File: src/rtl/mem_pkg.sv
// Shared constants and state type for the vector load/store front-end
// that sits upstream of mainMemory.
package mem_pkg;

  localparam int MEM_ADDR_W = 18;
  localparam int MEM_DATA_W = 24;

  typedef enum logic [1:0] {IDLE, BEAT, RESP} vmu_state_t;

endpackage

File: src/rtl/vector_mem_unit.sv
// Vector load/store front-end: accepts one LANES-wide request, issues it two
// lanes per beat on the dual memory ports, then returns a single response.
module vector_mem_unit
  import mem_pkg::*;
#(
  parameter int ADDR_W = MEM_ADDR_W,
  parameter int DATA_W = MEM_DATA_W,
  parameter int LANES  = 4
) (
  input  logic                      clk,
  input  logic                      rst_n,
  input  logic                      req_valid,
  output logic                      req_ready,
  input  logic                      req_we,
  input  logic [ADDR_W-1:0]         req_addr,
  input  logic [LANES*DATA_W-1:0]   req_wdata,
  output logic                      resp_valid,
  input  logic                      resp_ready,
  output logic [LANES*DATA_W-1:0]   resp_rdata,
  output logic [ADDR_W-1:0]         mem_address_a,
  output logic [ADDR_W-1:0]         mem_address_b,
  output logic [DATA_W-1:0]         mem_data_a,
  output logic [DATA_W-1:0]         mem_data_b,
  output logic                      mem_wren_a,
  output logic                      mem_wren_b,
  input  logic [DATA_W-1:0]         mem_q_a,
  input  logic [DATA_W-1:0]         mem_q_b
);

  localparam int BEATS  = LANES / 2;
  localparam int BEAT_W = (BEATS > 1) ? $clog2(BEATS) : 1;
  localparam int VEC_W  = LANES * DATA_W;
  localparam logic [BEAT_W-1:0] LAST_BEAT = BEAT_W'(BEATS - 1);

  vmu_state_t         r_state;
  logic               r_we;
  logic [BEAT_W-1:0]  r_beat;
  logic [VEC_W-1:0]   r_wdata;
  logic [VEC_W-1:0]   w_wdataNext;
  logic [VEC_W-1:0]   w_captureWide;

  assign req_ready = (r_state == IDLE);

  // Store lanes not yet issued sit at the bottom of r_wdata; each beat consumes two.
  assign w_wdataNext = r_wdata >> (2 * DATA_W);

  // Load data enters at the top lane pair and shifts down, so after the last
  // beat lane 0 holds the data captured first.
  assign w_captureWide = VEC_W'({mem_q_b, mem_q_a}) << ((LANES - 2) * DATA_W);

  always_ff @(posedge clk or negedge rst_n) begin
    if (!rst_n) begin
      r_state       <= IDLE;
      r_we          <= 1'b0;
      r_beat        <= '0;
      r_wdata       <= '0;
      resp_valid    <= 1'b0;
      resp_rdata    <= '0;
      mem_address_a <= '0;
      mem_address_b <= '0;
      mem_data_a    <= '0;
      mem_data_b    <= '0;
      mem_wren_a    <= 1'b0;
      mem_wren_b    <= 1'b0;
    end else begin
      case (r_state)
        IDLE: begin
          if (req_valid) begin
            r_state       <= BEAT;
            r_we          <= req_we;
            r_beat        <= '0;
            r_wdata       <= req_wdata >> (2 * DATA_W);
            mem_address_a <= req_addr;
            mem_address_b <= req_addr + ADDR_W'(1);
            mem_data_a    <= req_we ? req_wdata[0 +: DATA_W] : '0;
            mem_data_b    <= req_we ? req_wdata[DATA_W +: DATA_W] : '0;
            mem_wren_a    <= req_we;
            mem_wren_b    <= req_we;
          end
        end

        BEAT: begin
          if (!r_we) begin
            resp_rdata <= (resp_rdata >> (2 * DATA_W)) | w_captureWide;
          end
          if (r_beat == LAST_BEAT) begin
            r_state       <= RESP;
            resp_valid    <= 1'b1;
            mem_address_a <= '0;
            mem_address_b <= '0;
            mem_data_a    <= '0;
            mem_data_b    <= '0;
            mem_wren_a    <= 1'b0;
            mem_wren_b    <= 1'b0;
          end else begin
            // Address arithmetic wraps naturally at the ADDR_W boundary.
            r_beat        <= r_beat + 1'b1;
            r_wdata       <= w_wdataNext;
            mem_address_a <= mem_address_a + ADDR_W'(2);
            mem_address_b <= mem_address_a + ADDR_W'(3);
            mem_data_a    <= r_we ? r_wdata[0 +: DATA_W] : '0;
            mem_data_b    <= r_we ? r_wdata[DATA_W +: DATA_W] : '0;
          end
        end

        RESP: begin
          if (resp_ready) begin
            r_state    <= IDLE;
            resp_valid <= 1'b0;
          end
        end

        default: begin
          r_state <= IDLE;
        end
      endcase
    end
  end

endmodule
File: config.mk
export PLATFORM = asap7
export DESIGN_NAME = vector_mem_unit
export DESIGN_NICKNAME = d
export VERILOG_FILES = /design/src/rtl/mem_pkg.sv /design/src/rtl/vector_mem_unit.sv
export SDC_FILE = /design/constraint.sdc
export NUM_CORES = 1
export LEC_CHECK = 0
export BUFFER_PORTS_ARGS = -buffer_cell BUFx3_ASAP7_75t_R
export CORE_AREA = 1 1 13.4 25.8
export CORNER = BC
export CTS_BUF_LIST = BUFx2_ASAP7_75t_R
export DETAILED_ROUTE_END_ITERATION = 10
export DIE_AREA = 0 0 14.4 26.8
export PLACE_DENSITY_LB_ADDON = 0.25
export SLEW_MARGIN = 10
export SYNTH_ARGS = -nofsm -noshare
export SYNTH_HDL_FRONTEND = slang
export SYNTH_SLANG_ARGS = --single-unit
export TNS_END_PERCENT = 50
File: constraint.sdc
# times in ps, capacitances in fF
create_clock -name clk -period 250 [get_ports clk]
set_input_delay 50 -clock clk [delete_from_list [all_inputs] [get_ports clk]]
set_output_delay 50 -clock clk [all_outputs]
set_load 3 [all_outputs]
# Word level (Yosys, flattened, before mapping)
# Cells that the tools add are included.
[totals]
register_bits = 282
inputBits = 167
[classes]
n_addsub = 4
n_eq_ne = 6
mux = 32
n_bitwise = 2
n_reduce_logical = 10
[ops]
columns = ["cell", "n"]
rows = [
  ["24-bit two-way mux", 8],
  ["96-bit two-way mux", 2],
  ["96-bit one-hot mux with 2 select lines", 1],
  ["48-bit by 96-bit OR with 96-bit output", 1],
  ["24-bit one-hot mux with 2 select lines", 2],
  ["18-bit two-way mux", 4],
  ["18-bit one-hot mux with 2 select lines", 2],
  ["18-bit by 2-bit adder with 18-bit output, second input constant", 2],
  ["18-bit by 1-bit adder with 18-bit output, second input constant", 1],
  ["3-bit AND reduction", 4],
  ["2-bit inequality test, second input constant", 4],
  ["1-bit two-way mux", 6],
  ["2-bit two-way mux", 3],
  ["1-bit one-hot mux with 2 select lines", 3],
  ["2-bit one-hot mux with 3 select lines", 1],
  ["2-bit AND reduction", 3],
  ["2-bit nonzero test", 2],
  ["2-bit by 1-bit == test with 1-bit output, second input constant", 1],
  ["2-bit == test, second input constant", 1],
  ["2-bit zero test", 1],
  ["1-bit adder, second input constant", 1],
  ["1-bit NOT", 1],
]

# Logic depth before layout (Yosys ltp)
[depth]
word_depth = 3
depth_mapped = 8
mapped_depth_nobuf = 5

# Worst setup path before layout
# OpenSTA, ideal clock, no wires.
[synth_timing]
path_kind = "reg2reg"
from = "register r_state[0]"
to = "register resp_rdata[0]"
setup_time_ps = 14.7
t_arrival_ps = 187.8
t_required_ps = 235.3
setup_slack_ps = 47.5
path_stages_with_launch = 8
path_buffers = 3
synth_period_minus_slack_ps = 202.5
cell_sequence = "DFFASRHQNx1 INVx1 AND3x1 BUFx2 BUFx2 BUFx2 NAND2x1 OA21x2"
[synth_via]
elab_chain_len = 2
[synth_rtl]
columns = ["element", "line", "source"]
rows = [
  ["start, declared", "vector_mem_unit.sv:35", "vmu_state_t r_state;"],
  ["start signal, assigned", "vector_mem_unit.sv:53", "r_state <= IDLE;"],
  ["start signal, assigned", "vector_mem_unit.sv:69", "r_state <= BEAT;"],
  ["start signal, assigned", "vector_mem_unit.sv:87", "r_state <= RESP;"],
  ["2-bit by 1-bit == test with 1-bit output", "vector_mem_unit.sv:66", "case (r_state)"],
  ["2-bit AND reduction (no source line)", "-", ""],
  ["end signal, assigned", "vector_mem_unit.sv:84", "resp_rdata <= (resp_rdata >> (2 * DATA_W)) | w_captureWide;"],
  ["end, declared", "vector_mem_unit.sv:19", "output logic [LANES*DATA_W-1:0] resp_rdata,"],
]
# No other way between the ends.
# A chain may end at the register's enable or synchronous reset.

# Worst setup path in the final report
[layout_timing]
from = "register r_state[0]"
to = "output req_ready"
[layout_via]
elab_chain_len = 1
[layout_rtl]
columns = ["element", "line", "source"]
rows = [
  ["2-bit zero test", "vector_mem_unit.sv:42", "assign req_ready = (r_state == IDLE);"],
  ["end, declared", "vector_mem_unit.sv:13", "output logic req_ready,"],
]
# No other way between the ends.

==> reports/qor.csv <==
metric,value,unit
status,completed,
hold_viol_final,0,
cts_resized,0,
rows,91,
routed_wl,4470,um
fmax,4.25,GHz
start_util,54.0,%
fin_hold_ws,6.48,ps
ant_nets,0,
vdd_drop_max,11200,uV
core_area,304,um^2
power_frac_seq,33.8,%
cts_tree,done,
grtUsageTotal,13.3,%
die_y,26.8,um
fin_nets,1975,
m3WireLength,2280,um
place_congestion,0.587,
setup-tns-final,0,ps
worstSetupPathType,register to output port,
clkPwrFrac,9.4,%
fin_skew,7.34,ps
critPathLaunchType,register,
diodes,0,
p_sw_share,39.6,%
hold_class,primary input to register,
clkTransAtPathRegs,23,ps
netlist_area,164,um^2
wl_m2,1270,um
fin_crit,235,ps
finalMaxSlewViolations,0,
yosysWarningCount,1,
grt_overflow_total,0,
cp.arrival,185,ps
viasPerCell,6.83,
ys_types,37,
wire_per_inst,2.22,um
vias,13738,
grt_pass1_vias,12197,
clkLatencyLatePin,68,ps
setup_viol,0,
switchingPower,3.36,mW
cp-end-kind,output port,
dr.pass1.iters,4,
clockBufferDepth,3,
ys.flop_type,DFFASRHQNx1,
tightest_slew,127,ps
rsz0062_at_grt,no,
p_int,5.12,mW
port-buffer-count,350,
die-area,386,um^2
ios,351,
yosysSeqAreaShare,54.0,%
cts_setup_buffers,0,
p_leak,101,nW
cp.required,200,ps
area_growth,35.0,%
root_buffer,BUFx2,
h-tree-depth,2,
slew_headroom,60.4,%
drive_above_1_share,43.1,%
remaining_drc_errors,0,
wl_m4,707,um
grt_pass1_wl,6610,um
synth_cells,1105,
grt_max_degree,66,
finalCritPeriodShare,94.2,%
synth-async-reset-ratio,100,%
cts_buffers,37,
dp_hpwl,3190,um
cap_violations,0,
cp_max_fo,22,
syn-mean-instance-area,0.149,um^2
power_density,38300,nW/um^2
drt-initial-drc-count,407,
synth_seq_cells,234,
clock-sinks,234,
combPwrFrac,56.8,%
die_x,14.4,um
topRoutingLayerUsed,M5,
cell usage after synthesis, drive strengths merged (2+ instances only):
| cell | number | area, um^2 |
|---|---|---|
| AO32 | 69 | 8.05 |
| AND3 | 11 | 0.962 |
| DFFASRHQN | 234 | 88.7 |
| OAI21 | 9 | 1.05 |
| AOI21 | 7 | 0.816 |
| AND2 | 55 | 4.81 |
| AO21 | 62 | 5.44 |
| OA21 | 119 | 12.1 |
| OA22 | 2 | 0.292 |
| OR4 | 11 | 1.14 |
| NAND2 | 74 | 6.47 |
| OA211 | 3 | 0.350 |
| NOR2 | 9 | 0.787 |
| AND4 | 7 | 0.714 |
| OR2 | 7 | 0.700 |
| OR5 | 2 | 0.233 |
| OR3 | 10 | 0.904 |
| AO22 | 10 | 1.31 |
| BUF | 82 | 6.20 |
| XNOR2 | 10 | 1.63 |
| INV | 239 | 10.5 |
| AO221 | 58 | 8.46 |
| XOR2 | 11 | 1.78 |
placed cells by master, fill, tap and decap left out, types with 2 or more instances in the layout:
master / count
NOR2x1: 9
AND3x1: 10
BUFx6f: 11
OA21x2: 119
OR2x2: 6
AO221x1: 58
NAND2x1: 74
AND4x1: 7
INVx2: 4
AO21x1: 61
DFFASRHQNx1: 234
XOR2x2: 10
OAI21x1: 9
BUFx2: 188
TIEHIx1: 234
AOI21x1: 7
OR4x1: 10
AND2x2: 55
INVx1: 237
OA22x2: 2
OA211x2: 3
XNOR2x2: 8
AO22x1: 10
XNOR2x1: 2
OR5x1: 2
BUFx3: 372
AO32x1: 69
OR3x1: 8
OR3x2: 2
power by group through the flow:
| stage | Combinational (mW) | Sequential (mW) | Clock (mW) |
|---|---|---|---|
| 4_1_cts | 4.77 | 2.87 | 0.801 |
| 3_3_place_gp | 4.69 | 2.90 | 0 |
| 2_1_floorplan | 3.49 | 2.83 | 0 |
| 5_1_grt | 4.99 | 2.90 | 0.846 |
| 6_report | 4.82 | 2.87 | 0.796 |
| 3_5_place_dp | 4.73 | 2.91 | 0 |
final cells by class:
cell class | count | area, um^2
Tap cell | 182 | 5.31
Tie cell | 234 | 10.2
Inverter | 239 | 10.5
Sequential cell | 234 | 88.7
Multi-Input combinational cell | 549 | 58.9
Clock buffer | 59 | 4.30
Timing Repair Buffer | 513 | 43.7
Clock inverter | 2 | 0.117
Fill cell | 1459 | 82.2
repair_timing:
action,in CTS,in global routing
hold buffers,60,69
endpoints found under the setup margin,0,0
endpoints found under the hold margin,79,69
stage by stage:
stage / area, um^2 / setup slack (ps) / cells / total power, mW / utilization, %
2_1_floorplan: 174 / 47.5 / 1338 / 6.32 / -
3_3_place_gp: 208 / 28.2 / 1822 / 7.59 / 68.4
3_5_place_dp: 208 / 26.6 / 1822 / 7.64 / 68.4
4_1_cts: 217 / 11.9 / 1943 / 8.44 / 71.3
5_1_grt: 222 / 3.83 / 2012 / 8.74 / 73.0
6_report: 222 / 14.6 / 2012 / 8.48 / 73.0
routing by layer:
layer | global-route usage (%) | vias up
M1 | - | 4860
M2 | 27.7 | 7318
M3 | 27.9 | 1361
M4 | 5.07 | 199
M5 | 4.40 | 0
M6 | 0 | 0
M7 | 0 | -
registers in the layout, indices dropped and copies added (netlist names):
| name | cells |
|---|---|
| r_we | 1 |
| mem_address_b | 18 |
| r_beat | 1 |
| resp_rdata | 96 |
| mem_address_a | 18 |
| mem_wren_b | 1 |
| r_wdata | 48 |
| mem_data_b | 24 |
| mem_data_a | 24 |
| r_state | 2 |
| resp_valid | 1 |
critical path, stage by stage (launching register included):
cell,delay (ps)
DFFASRHQNx1,48
BUFx3,27
AND2x2,23
BUFx3,15
final timing paths:
check | depth (start not counted) | start | to | slack [ps]
min in group asynchronous | 3 | rst_n | resp_rdata[37]$_DFFE_PN0P_ | 8
worst max register to register | 6 | r_beat$_DFFE_PN0P_ | mem_data_a[0]$_DFFE_PN0P_ | 26
worst max-delay path | 3 | r_state[0]$_DFFE_PN0P_ | req_ready | 15
worst min-delay path | 3 | req_addr[6] | mem_address_a[6]$_DFFE_PN0P_ | 6
worst min register to register | 1 | mem_address_b[0]$_DFFE_PN0P_ | mem_address_b[0]$_DFFE_PN0P_ | 42
max in group asynchronous | 3 | rst_n | mem_address_a[1]$_DFFE_PN0P_ | 194
cell families after synthesis:
logic type	Yosys count	share of synthesized area, %
simple gates	187	10.4
compound gates	341	23.3
buf+inv	321	10.2
other cells	1	0.0266
xor+xnor	21	2.08
flops	234	54.0
(Power assumes the default switching activity.)
